## config.mk

```make
export PLATFORM = asap7
export DESIGN_NAME = upc_key_entry_flat
export DESIGN_NICKNAME = d
export VERILOG_FILES = /design/src/rtl/upc_key_entry_if.sv /design/src/rtl/upc_key_entry.sv /design/src/flat_wrapper.sv
export SDC_FILE = /design/constraint.sdc
export NUM_CORES = 1
export LEC_CHECK = 0
export BUFFER_PORTS_ARGS = -buffer_cell BUFx2_ASAP7_75t_R
export CAP_MARGIN = 20
export CELL_PAD_IN_SITES_DETAIL_PLACEMENT = 1
export CELL_PAD_IN_SITES_GLOBAL_PLACEMENT = 2
export CORE_MARGIN = 3
export CORE_UTILIZATION = 44
export CORNER = TC
export CTS_BUF_LIST = BUFx16f_ASAP7_75t_R
export DETAILED_ROUTE_END_ITERATION = 16
export PLACE_DENSITY_LB_ADDON = 0.1
export SYNTH_ARGS = -nofsm -noshare
export SYNTH_HDL_FRONTEND = slang
export SYNTH_SLANG_ARGS = --single-unit
```

## constraint.sdc

```tcl
# times in ps, capacitances in fF
create_clock -name clk -period 416 [get_ports clk]
set_clock_uncertainty 5 [all_clocks]
set_input_delay 41.6 -clock clk [delete_from_list [all_inputs] [get_ports clk]]
set_output_delay 41.6 -clock clk [all_outputs]
set_load 1 [all_outputs]
```

## src/rtl/upc_key_entry_if.sv

```systemverilog
// Committed-code handshake between the key-entry block and its consumer.
interface upc_key_entry_if;
  logic [3:0] out_data;
  logic       out_valid;
  logic       out_ready;

  modport master (output out_data, output out_valid, input out_ready);
  modport slave  (input out_data, input out_valid, output out_ready);
endinterface

```

## src/rtl/upc_key_entry.sv

```systemverilog
// Pushbutton code entry: sync + debounce + press detect on three KEYs,
// modular edit code, and a valid/ready commit port with overflow flag.
module upc_key_entry #(
  parameter int unsigned DEBOUNCE_CYCLES = 4,
  parameter int unsigned MAX_CODE        = 9
) (
  input  logic                   clk,
  input  logic                   reset,
  input  logic                   key_inc_n,
  input  logic                   key_dec_n,
  input  logic                   key_commit_n,
  output logic [3:0]             code,
  output logic                   overflow,
  upc_key_entry_if.master        down
);

  localparam int unsigned NKEY   = 3;
  localparam int unsigned CW     = (DEBOUNCE_CYCLES > 1) ? $clog2(DEBOUNCE_CYCLES) : 1;
  localparam int unsigned KI_INC = 0;
  localparam int unsigned KI_DEC = 1;
  localparam int unsigned KI_CMT = 2;

  logic [NKEY-1:0] raw_n;
  logic [NKEY-1:0] sync1;
  logic [NKEY-1:0] sync2;
  logic [NKEY-1:0] deb;
  logic [NKEY-1:0] ev;
  logic [CW-1:0]   cnt [NKEY];
  logic [3:0]      code_nxt;
  logic            accept;

  assign raw_n  = {key_commit_n, key_dec_n, key_inc_n};
  assign accept = down.out_valid & down.out_ready;

  // Synchronize, debounce and register a one-cycle pulse on each accepted press.
  always_ff @(posedge clk or posedge reset) begin
    if (reset) begin
      sync1 <= '1;
      sync2 <= '1;
      deb   <= '1;
      ev    <= '0;
      for (int i = 0; i < NKEY; i++) cnt[i] <= '0;
    end else begin
      sync1 <= raw_n;
      sync2 <= sync1;
      for (int i = 0; i < NKEY; i++) begin
        ev[i] <= 1'b0;
        if (sync2[i] == deb[i]) begin
          cnt[i] <= '0;
        end else if (cnt[i] == CW'(DEBOUNCE_CYCLES - 1)) begin
          deb[i] <= sync2[i];
          cnt[i] <= '0;
          // Only a released-to-pressed transition is an event.
          ev[i]  <= deb[i];
        end else begin
          cnt[i] <= cnt[i] + 1'b1;
        end
      end
    end
  end

  // Modular edit arithmetic; coincident inc and dec cancel.
  always_comb begin
    code_nxt = code;
    if (ev[KI_INC] && !ev[KI_DEC]) begin
      code_nxt = (code == 4'(MAX_CODE)) ? 4'd0 : code + 4'd1;
    end else if (ev[KI_DEC] && !ev[KI_INC]) begin
      code_nxt = (code == 4'd0) ? 4'(MAX_CODE) : code - 4'd1;
    end
  end

  // Edit code register and commit handshake; a commit captures the pre-edit code.
  always_ff @(posedge clk or posedge reset) begin
    if (reset) begin
      code           <= 4'd0;
      down.out_data  <= 4'd0;
      down.out_valid <= 1'b0;
      overflow       <= 1'b0;
    end else begin
      code     <= code_nxt;
      overflow <= 1'b0;
      if (ev[KI_CMT]) begin
        if (!down.out_valid || accept) begin
          down.out_data  <= code;
          down.out_valid <= 1'b1;
        end else begin
          overflow <= 1'b1;
        end
      end else if (accept) begin
        down.out_valid <= 1'b0;
      end
    end
  end

endmodule
```

## src/flat_wrapper.sv

```systemverilog
// flat-port wrapper written by rule: the top's interface ports become plain ports
module upc_key_entry_flat 
#(
  parameter int unsigned DEBOUNCE_CYCLES = 4,
  parameter int unsigned MAX_CODE        = 9
)
  (clk, reset, key_inc_n, key_dec_n, key_commit_n, code, overflow, down_out_data, down_out_valid, down_out_ready);
  upc_key_entry_if down_i ();
  input  logic clk;
  input  logic reset;
  input  logic key_inc_n;
  input  logic key_dec_n;
  input  logic key_commit_n;
  output logic [3:0] code;
  output logic overflow;
  output wire logic [$bits(down_i.out_data)-1:0] down_out_data;
  output wire logic [$bits(down_i.out_valid)-1:0] down_out_valid;
  input wire logic [$bits(down_i.out_ready)-1:0] down_out_ready;
  assign down_out_data = down_i.out_data;
  assign down_out_valid = down_i.out_valid;
  assign down_i.out_ready = down_out_ready;
  upc_key_entry #(.DEBOUNCE_CYCLES(DEBOUNCE_CYCLES), .MAX_CODE(MAX_CODE)) u_core (.clk(clk), .reset(reset), .key_inc_n(key_inc_n), .key_dec_n(key_dec_n), .key_commit_n(key_commit_n), .code(code), .overflow(overflow), .down(down_i));
endmodule
```

# ---- Yosys cells after proc, flatten, opt, wreduce, memory -nomap -nowiden
# Cells that the tools add are included.
dict set report word_totals {
  out_inout_bits 10
  memories 0
  ff_bits 28
  mem_bits_rw 0
  input_bits 6
  rom_bits 0
  latch_bits 0
  word_cells 65
}
dict set report op_classes {
  eq_ne 8
  muxes 21
  n_shift 0
  multipliers 0
  n_div 0
  reduce_logical 14
  add_sub_neg 5
  n_lt_le_gt_ge 0
  bitwise_logic 4
}
# cell count
set ops {}
lappend ops {{$mux W4} 4}
lappend ops {{$mux W2} 6}
lappend ops {{$mux W1} 11}
lappend ops {{$reduce_and A2 Y1} 5}
lappend ops {{$add A2 B1 Y2 const B} 3}
lappend ops {{$eq A2 B2 Y1 const B} 3}
lappend ops {{$add A4 B1 Y4 const B} 1}
lappend ops {{$eq A4 B4 Y1 const B} 1}
lappend ops {{$logic_not A4 Y1} 1}
lappend ops {{$reduce_bool A2 Y1} 2}
lappend ops {{$sub A4 B1 Y4 const B} 1}
lappend ops {{$eq A1 B1 Y1} 3}
lappend ops {{$logic_not A1 Y1} 3}
lappend ops {{$not A1 Y1} 3}
lappend ops {{$logic_and A1 B1 Y1} 2}
lappend ops {{$ne A2 B2 Y1 const B} 1}
lappend ops {{$and A1 B1 Y1} 1}
lappend ops {{$logic_or A1 B1 Y1} 1}

# ---- Longest topological paths before layout
# Gate-level depths: netlist of the first run.
dict set report depth {
  ltp_word 4
  mapped_depth 5
  mapped_depth_nobuf 4
}

# ---- Least setup slack after synthesis of the first run
# No wires, ideal clock.
dict set report synth_timing {
  path_type {flip-flop to flip-flop}
  start {register u_core.code[0]}
  end {register u_core.code[2]}
  arrival_time_ps 174.1
  setup_ps 27.9
  path_slack_ps 209.0
  path_stages_with_launch 5
  cell_sequence {DFFASRHQNx1 -> BUFx12f -> OR3x1 -> OA211x2 -> OAI22x1}
}
dict set report synth_between {
  elab_chain_cells 4
  word_cells_on_any_way 8
  classes_between {2 x add/sub; 1 x eq/ne; 4 x mux; 1 x reduce/logical}
}
# item line
set synth_rtl {}
lappend synth_rtl {{start, declared} upc_key_entry.sv:12} ;# output logic [3:0] code,
lappend synth_rtl {{start signal, assigned} upc_key_entry.sv:80} ;# code <= code_nxt;
lappend synth_rtl {{$sub A4 B1 Y4 or $logic_not A4 Y1 (tied branches)} upc_key_entry.sv:68} ;# code_nxt = (code == 4'd0) ? 4'(MAX_CODE) : code - 4'd1;
lappend synth_rtl {{$mux W4} upc_key_entry.sv:68}
lappend synth_rtl {{$mux W4} upc_key_entry.sv:67} ;# end else if (ev[KI_DEC] && !ev[KI_INC]) begin
lappend synth_rtl {{$mux W4 *} upc_key_entry.sv:65} ;# if (ev[KI_INC] && !ev[KI_DEC]) begin
# Mark *: on every way between the ends. The rest lies on a longest branch, timed or not. The select of a mux whose other input is x is not followed.
# A chain may end at the register's enable or synchronous reset.

# ---- Worst setup path after layout of the first run
# Same ends and word-level chain as after synthesis.

==> reports/metrics.yaml, run 1 <==
run_status:
  status: "finished clean"
layout:
  synthToLayoutAreaGrowth_pct: 22.4
  n_antenna_cell: 0
  instances_no_fill: 207
  final_cell_mix: "DFFASRHQNx1 (28), TIEHIx1 (28), BUFx2 (18), INVx1 (16), OA21x2 (9)"
  finalNetCount: 168
  drive_above_1_share_pct: 34.2
placement:
  gp_congestion: 0.485
  dp.cells: 200
  port_buffers: 15
  dp_hpwl_um: 243
floorplan:
  num_io_pins: 16
  die_w_um: 12.6
  core_area_um2: 40.6
  die_h_um: 12.6
  die_area_um2: 158
  row_count: 23
  initial_core_util_pct: 47.0
synthesis:
  yosys.area.top_type_share_pct: 55.7
  syn_inst: 116
  netlist_top_cells_area: "DFFASRHQNx1 (56%), XOR2x2 (5.0%), OA21x2 (4.8%), INVx1 (3.7%), OR3x1 (3.7%)"
  syn_area_per_cell_um2: 0.164
  synth_top_cell_by_area: "DFFASRHQNx1"
  netlist_area_um2: 19.1
  synth-seq-cells: 28
  yosys_warnings: 1
  synthFlopType: "DFFASRHQNx1"
  synthDistinctLibCells: 28
  seq_area_frac_synth_pct: 55.7
  async_flop_share_pct: 100
detailed_routing:
  firstDrtPassIters: 3
  drc: 0
  wirelength_um: 302
  drt_iter0_drc: 39
  topRoutingLayerUsed: "M5"
  wl_per_cell_um: 1.46
  m4WireLength_um: 26
  wl_m2_um: 121
  ant_nets: 0
  dr_total_vias: 1115
  route.m3.wl_um: 147
  viasPerCell: 5.39
critical_path:
  end_kind: "flip-flop"
  critPathTopFamily: "flip-flops"
  slowest_delay_ps: 105
  cp.arrival_ps: 249
  r2r_start: "u_core.code[0]"
  rr_endpoint: "u_core.code[2]"
  cp.required_ps: 428
  r2r_slack_ps: 179
  r2r_cells: 3
  cp-start-kind: "flip-flop"
  crit_path_max_fanout: 10
  path_buf_inv: 0
  crit_type: "reg2reg"
  path_cells: "OR3x1, OA211x2, OAI22x1"
  worst_path_max_delay_cell: "DFFASRHQNx1"
power_and_ir_drop:
  power.total_w: 0.000337
  power_density_nw_per_um2: 14400
  ir_drop_uv: 4510
  p_leak_nw: 14.7
hold_path:
  hold_start: "down_out_ready"
  holdPathStages: 2
  holdPathEnd: "u_core.down.out_valid"
  hold_class: "in2reg"
cts:
  clock-root-buffer: "BUFx16f"
  htree_levels: 1
  worstSkewPairLatency_ps: 38
  clkTransAtPathRegs_ps: 12
  cts.sinks: 28
  cts_tree: "built"
  cts_setup_buffers: 0
  clockBufferDepth: 2
  cts_buffers: 3
grt:
  grt_pass1_wl_um: 516
  grt_pass1_vias: 1074
  grt_max_degree: 19
  grtUsageTotal_pct: 2.48
  overflow: 0
timing:
  setup_tns_ps: 0
  timing.slew.headroom_pct: 45.4
  worstMarginPinSlew_ps: 175
  fmax_mhz: 4210
  whs_ps: 13.4
  fin_crit_ps: 237
  slew_viol_final: 0
  rsz0062_at_grt: "false"
  setup_viol: 0
  finalHoldViolations: 0
  period_share_pct: 57.1
job:
  maxCapViolCount: 0
## layout make-up
class | count | area, µm²
repair buffers | 19 | 1.40
multi-input cells | 62 | 6.68
well taps | 46 | 1.34
clock inverters | 1 | 0.0729
flip-flops and latches | 28 | 10.6
fillers | 285 | 17.2
clock buffers | 3 | 0.962
tie cells | 28 | 1.22
inverters | 20 | 1.05
## synth_stat cells, types with 2 or more instances
| library cell | count |
|---|---|
| OA21x2 | 9 |
| NAND2x1 | 6 |
| DFFASRHQNx1 | 28 |
| INVx3 | 2 |
| AND3x1 | 4 |
| INVx1 | 16 |
| AND2x2 | 6 |
| AO21x1 | 3 |
| OR3x1 | 8 |
| OAI21x1 | 3 |
| OA211x2 | 3 |
| XOR2x2 | 6 |
| NOR2x1 | 6 |
| XNOR2x2 | 2 |
## flip-flops by register name, indices dropped and copies added, names as in the netlist
signal and cells:
u_core.sync2 3, u_core.code 4, u_core.cnt 6, u_core.down.out_valid 1
u_core.sync1 3, u_core.overflow 1, u_core.ev 3, u_core.deb 3
u_core.down.out_data 4
## power by group
| group | switching, W | internal [W] |
|---|---|---|
| clock | 0.0000281 | 0.0000510 |
| combinational | 0.0000496 | 0.0000708 |
| sequential | 0.0000305 | 0.000106 |
| total | 0.000108 | 0.000228 |
## worst max path at each step
stage                   start             end  slack [ps]  cells past startpoint
2_1_floorplan  u_core.code[0]  u_core.code[2]         209                      4
4_1_cts        u_core.code[0]         code[0]         179                      2
3_5_place_dp   u_core.code[0]  u_core.code[2]         176                      3
6_report       u_core.code[0]  u_core.code[2]         179                      3
3_3_place_gp   u_core.code[0]  u_core.code[2]         179                      3
5_1_grt        u_core.code[0]         code[0]         174                      2
## kinds of logic (layout without fill, tap and decap cells)
logic type / count (synthesis) / count (layout) / share of synthesized area (%)
compound gates: 22 / 22 / 13.4
flops: 28 / 28 / 55.7
xor+xnor: 8 / 8 / 6.73
simple gates: 32 / 32 / 14.9
other cells: 1 / 28 / 0.229
buf+inv: 25 / 43 / 9.10
## metal layers
metal / vias to the layer above / GRT usage (%)
M4: 11 / 1.35
M6: 0 / 0
M5: 0 / 0.872
M1: 432 / -
M3: 39 / 4.77
M2: 633 / 5.09
M7: - / 0
## metrics by stage
| step | util [%] | setup WS (ps) | area [µm²] |
|---|---|---|---|
| 2_1_floorplan | - | 209 | 20.3 |
| 3_3_place_gp | 54.4 | 179 | 22.1 |
| 3_5_place_dp | 54.4 | 176 | 22.1 |
| 4_1_cts | 57.5 | 179 | 23.3 |
| 5_1_grt | 57.5 | 174 | 23.3 |
| 6_report | 57.5 | 179 | 23.3 |
## what timing repair did
action                                 CTS  global route
hold buffers                             3             0
endpoints found under the hold margin    3             0
setup endpoints to repair                0             0
gates resized for setup                  0             0
No activity file was read; power rests on OpenSTA's default activity.
==> run 2: changes to the inputs <==
--- a/config.mk
+++ b/config.mk
@@ -5,12 +5,13 @@
 export SDC_FILE = /design/constraint.sdc
 export NUM_CORES = 1
 export LEC_CHECK = 0
+export ABC_AREA = 1
 export BUFFER_PORTS_ARGS = -buffer_cell BUFx2_ASAP7_75t_R
 export CAP_MARGIN = 20
 export CELL_PAD_IN_SITES_DETAIL_PLACEMENT = 1
 export CELL_PAD_IN_SITES_GLOBAL_PLACEMENT = 2
 export CORE_MARGIN = 3
-export CORE_UTILIZATION = 44
+export CORE_UTILIZATION = 36
 export CORNER = TC
 export CTS_BUF_LIST = BUFx16f_ASAP7_75t_R
 export DETAILED_ROUTE_END_ITERATION = 16
==> constraint.sdc (replaced) <==
# times in ps, capacitances in fF
create_clock -name clk -period 210 [get_ports clk]
set_clock_uncertainty 5 [all_clocks]
set_input_delay 21 -clock clk [delete_from_list [all_inputs] [get_ports clk]]
set_output_delay 21 -clock clk [all_outputs]
set_load 1 [all_outputs]
==> reports/metrics.yaml, run 2 <==
run_status:
  status: "finished clean"
timing:
  whs_ps: 4.59  # -8.84 ps
  fin_crit_ps: 199
  rsz0062_at_grt: "false"
  finalHoldViolations: 0  # unchanged
  setup_viol: 0  # unchanged
  fmax_mhz: 5030
  worstMarginPinSlew_ps: 74.6  # -100 ps
  setup_ws_ps: 11.2  # -167 ps
  period_share_pct: 94.7
  setup_tns_ps: 0  # unchanged
  slew_viol_final: 0  # unchanged
  timing.slew.headroom_pct: 76.7  # +31 points
layout:
  top_register: "u_core.cnt"
  n_antenna_cell: 0  # unchanged
  synthToLayoutAreaGrowth_pct: 28.4
  drive_above_1_share_pct: 31.7  # -2.5 points
  finalNetCount: 187  # +11%
  top_regs: "u_core.cnt: 6 flops, u_core.code: 4 flops, u_core.down.out_data: 4 flops"
  largest_reg_flops: 6  # unchanged
  final_core_util_pct: 48.3  # -9.2 points
  final_cell_mix: "DFFASRHQNx1 (28), TIEHIx1 (28), INVx1 (21), BUFx2 (21), NOR2x1 (17)"
  final.fill_count: 327  # +15%
floorplan:
  die_w_um: 13.3  # +5.8%
  die_h_um: 13.3  # +5.8%
  core_area_um2: 51.2  # +26%
  row_count: 26  # +13%
  num_io_pins: 16  # unchanged
  initial_core_util_pct: 37.6  # -9.4 points
  die_area_um2: 177  # +12%
critical_path:
  path_buf_inv: 2  # +2
  worst_path_max_delay_cell: "DFFASRHQNx1"
  crit_path_max_fanout: 5  # -5
  cp-start-kind: "flip-flop"
  slowest_delay_ps: 85  # -21 ps
  cp.arrival_ps: 173  # -76 ps
  cp.required_ps: 184  # -244 ps
  critPathTopFamily: "flip-flops"
  crit_type: "reg2out"
  path_cells: "INVx4, BUFx2"
  end_kind: "output pin"
cts:
  htree_levels: 1  # unchanged
  cts-resized-gates: 0  # unchanged
  clock-root-buffer: "BUFx16f"
  cts_buffers: 3  # unchanged
  cts.sinks: 28  # unchanged
  clkTransAtPathRegs_ps: 13  # about the same
  worstSkewPairLatency_ps: 38  # about the same
  clockBufferDepth: 2  # unchanged
  cts_tree: "built"
synthesis:
  yosys_warnings: 1  # unchanged
  synth_top_cell_by_area: "DFFASRHQNx1"
  syn_area_per_cell_um2: 0.154  # -6.3%
  synthDistinctLibCells: 22  # -21%
  yosys.area.top_type_share_pct: 55.1  # -0.55 points
  yosys.cell_count.top_type: "DFFASRHQNx1"
  netlist_area_um2: 19.3  # +0.99%
  seq_area_frac_synth_pct: 55.1  # -0.55 points
  async_flop_share_pct: 100  # unchanged
  synth-seq-cells: 28  # unchanged
  ys_top_cells_by_count: "DFFASRHQNx1 (28), INVx1 (21), NOR2x1 (17), AND3x1 (7), AND2x2 (6)"
  netlist_top_cells_area: "DFFASRHQNx1 (55%), NOR2x1 (7.7%), INVx1 (4.8%), AND3x1 (3.2%), AOI21x1 (3.0%)"
  syn_inst: 125  # +7.8%
  synthFlopType: "DFFASRHQNx1"
placement:
  post-place-ws_ps: 10.6  # -166 ps
  port_buffers: 15  # unchanged
  dp_hpwl_um: 262  # +8.0%
  gp_congestion: 0.515  # +6.2%
grt:
  grt_pass1_wl_um: 542  # +5.0%
  top_usage_layer: "M3"
  grt_pass1_vias: 1156  # +7.6%
  m4_usage_pct: 1.09  # -0.26 points
  grt_max_degree: 29  # +10
  grtUsageTotal_pct: 2.37  # -0.11 points
  overflow: 0  # unchanged
  grt.m2_usage_pct: 4.25  # -0.84 points
  gr-usage-m3_pct: 5.26  # +0.49 points
power_and_ir_drop:
  power_switching_w: 0.000188  # +74%
  p_int_w: 0.000399  # +75%
  p_sw_share_pct: 32.1  # -0.076 points
  ir_drop_uv: 6300  # +40%
  p_leak_nw: 16.6  # +12%
  p_clk_share_pct: 27.0  # +3.5 points
  p_seq_share_pct: 39.3  # -1.4 points
  power.total_w: 0.000587  # +75%
  power_density_nw_per_um2: 23800  # +65%
  combinationalPowerShare_pct: 33.8  # -2.0 points
detailed_routing:
  drt_iter0_drc: 16  # -59%
  dr_total_vias: 1117  # +0.18%
  wl_per_cell_um: 1.41  # -3.4%
  viasPerCell: 4.81  # -11%
  drc: 0  # unchanged
  firstDrtPassIters: 2  # -1
  wirelength_um: 327  # +8.3%
  ant_nets: 0  # unchanged
hold_path:
  hold_class: "in2reg"
job:
  maxCapViolCount: 0  # unchanged
run 2: cell types whose count changed after synthesis, moves of 3 or more:
cell and delta:
XOR2x2 -4, INVx1 +5, AO21x2 +5, AND3x1 +3, OR3x1 -8, OA211x2 -3, NOR2x1 +11, AOI21x1 +5
OA21x2 -8
run 2: cell families after synthesis:
family | Yosys count | synth area share [%]
xor gates and xnor gates | 5 | 4.16
other | 1 | 0.227
and+or+nand+nor | 41 | 20.0
DFF | 28 | 55.1
buffers and inverters | 29 | 9.01
AOI/OAI and AO/OA | 21 | 11.5
run 2: power by group through the flow:
stage,Clock (W),Sequential (W),Combinational [W]
floorplan,0,0.000231,0.000153
global placement,0,0.000234,0.000192
detailed placement,0,0.000236,0.000195
CTS,0.000161,0.000234,0.000197
global route,0.000166,0.000234,0.000211
finish,0.000158,0.000231,0.000198
run 2: area by class of cell:
cell class	count	area (µm²)	area share, %
flip-flops and latches	28	10.6	42.9
inverters	26	1.30	5.25
multi-input cells	67	6.87	27.8
tie cells	28	1.22	4.95
well taps	52	1.52	6.13
clock inverters	1	0.0729	0.295
clock buffers	3	0.962	3.89
repair buffers	27	2.17	8.79
run 2: final timing paths:
kind | startpoint | to | slack (ps) | cells past startpoint
min | down_out_ready | u_core.overflow | 5 | 3
max | u_core.code[2] | code[2] | 11 | 2
min in group asynchronous | reset | u_core.ev[0] | 6 | 3
max reg2reg | u_core.code[0] | u_core.code[1] | 12 | 4
max in group asynchronous | reset | u_core.deb[1] | 161 | 3
min reg2reg | u_core.sync1[2] | u_core.sync2[2] | 43 | 1
run 2: per-stage QoR:
stage	instances	cell area (µm²)
3_3_place_gp	221	23.1
6_report	232	24.7
4_1_cts	231	24.6
2_1_floorplan	152	20.4
5_1_grt	232	24.7
3_5_place_dp	221	23.1
run 2: what timing repair did:
item | 4_1_cts | 5_1_grt
hold buffers | 6 | 0
setup buffers | 0 | 1
endpoints found under the hold margin | 3 | 0
setup endpoints to repair | 0 | 1
run 2: tightest hold or removal path: cells and delay by family:
family / cells / cell delay, ps
buf+inv: 2 / 22
simple gates: 1 / 17
run 2: layer usage:
layer / wire, µm / vias to the layer above / share of wire [%]
M1: - / 458 / -
M2: 117 / 618 / 36
M3: 176 / 25 / 54
M4: 21 / 16 / 6.4
M5: 12 / 0 / 3.7
M6: 0 / 0 / 0
M7: 0 / - / 0
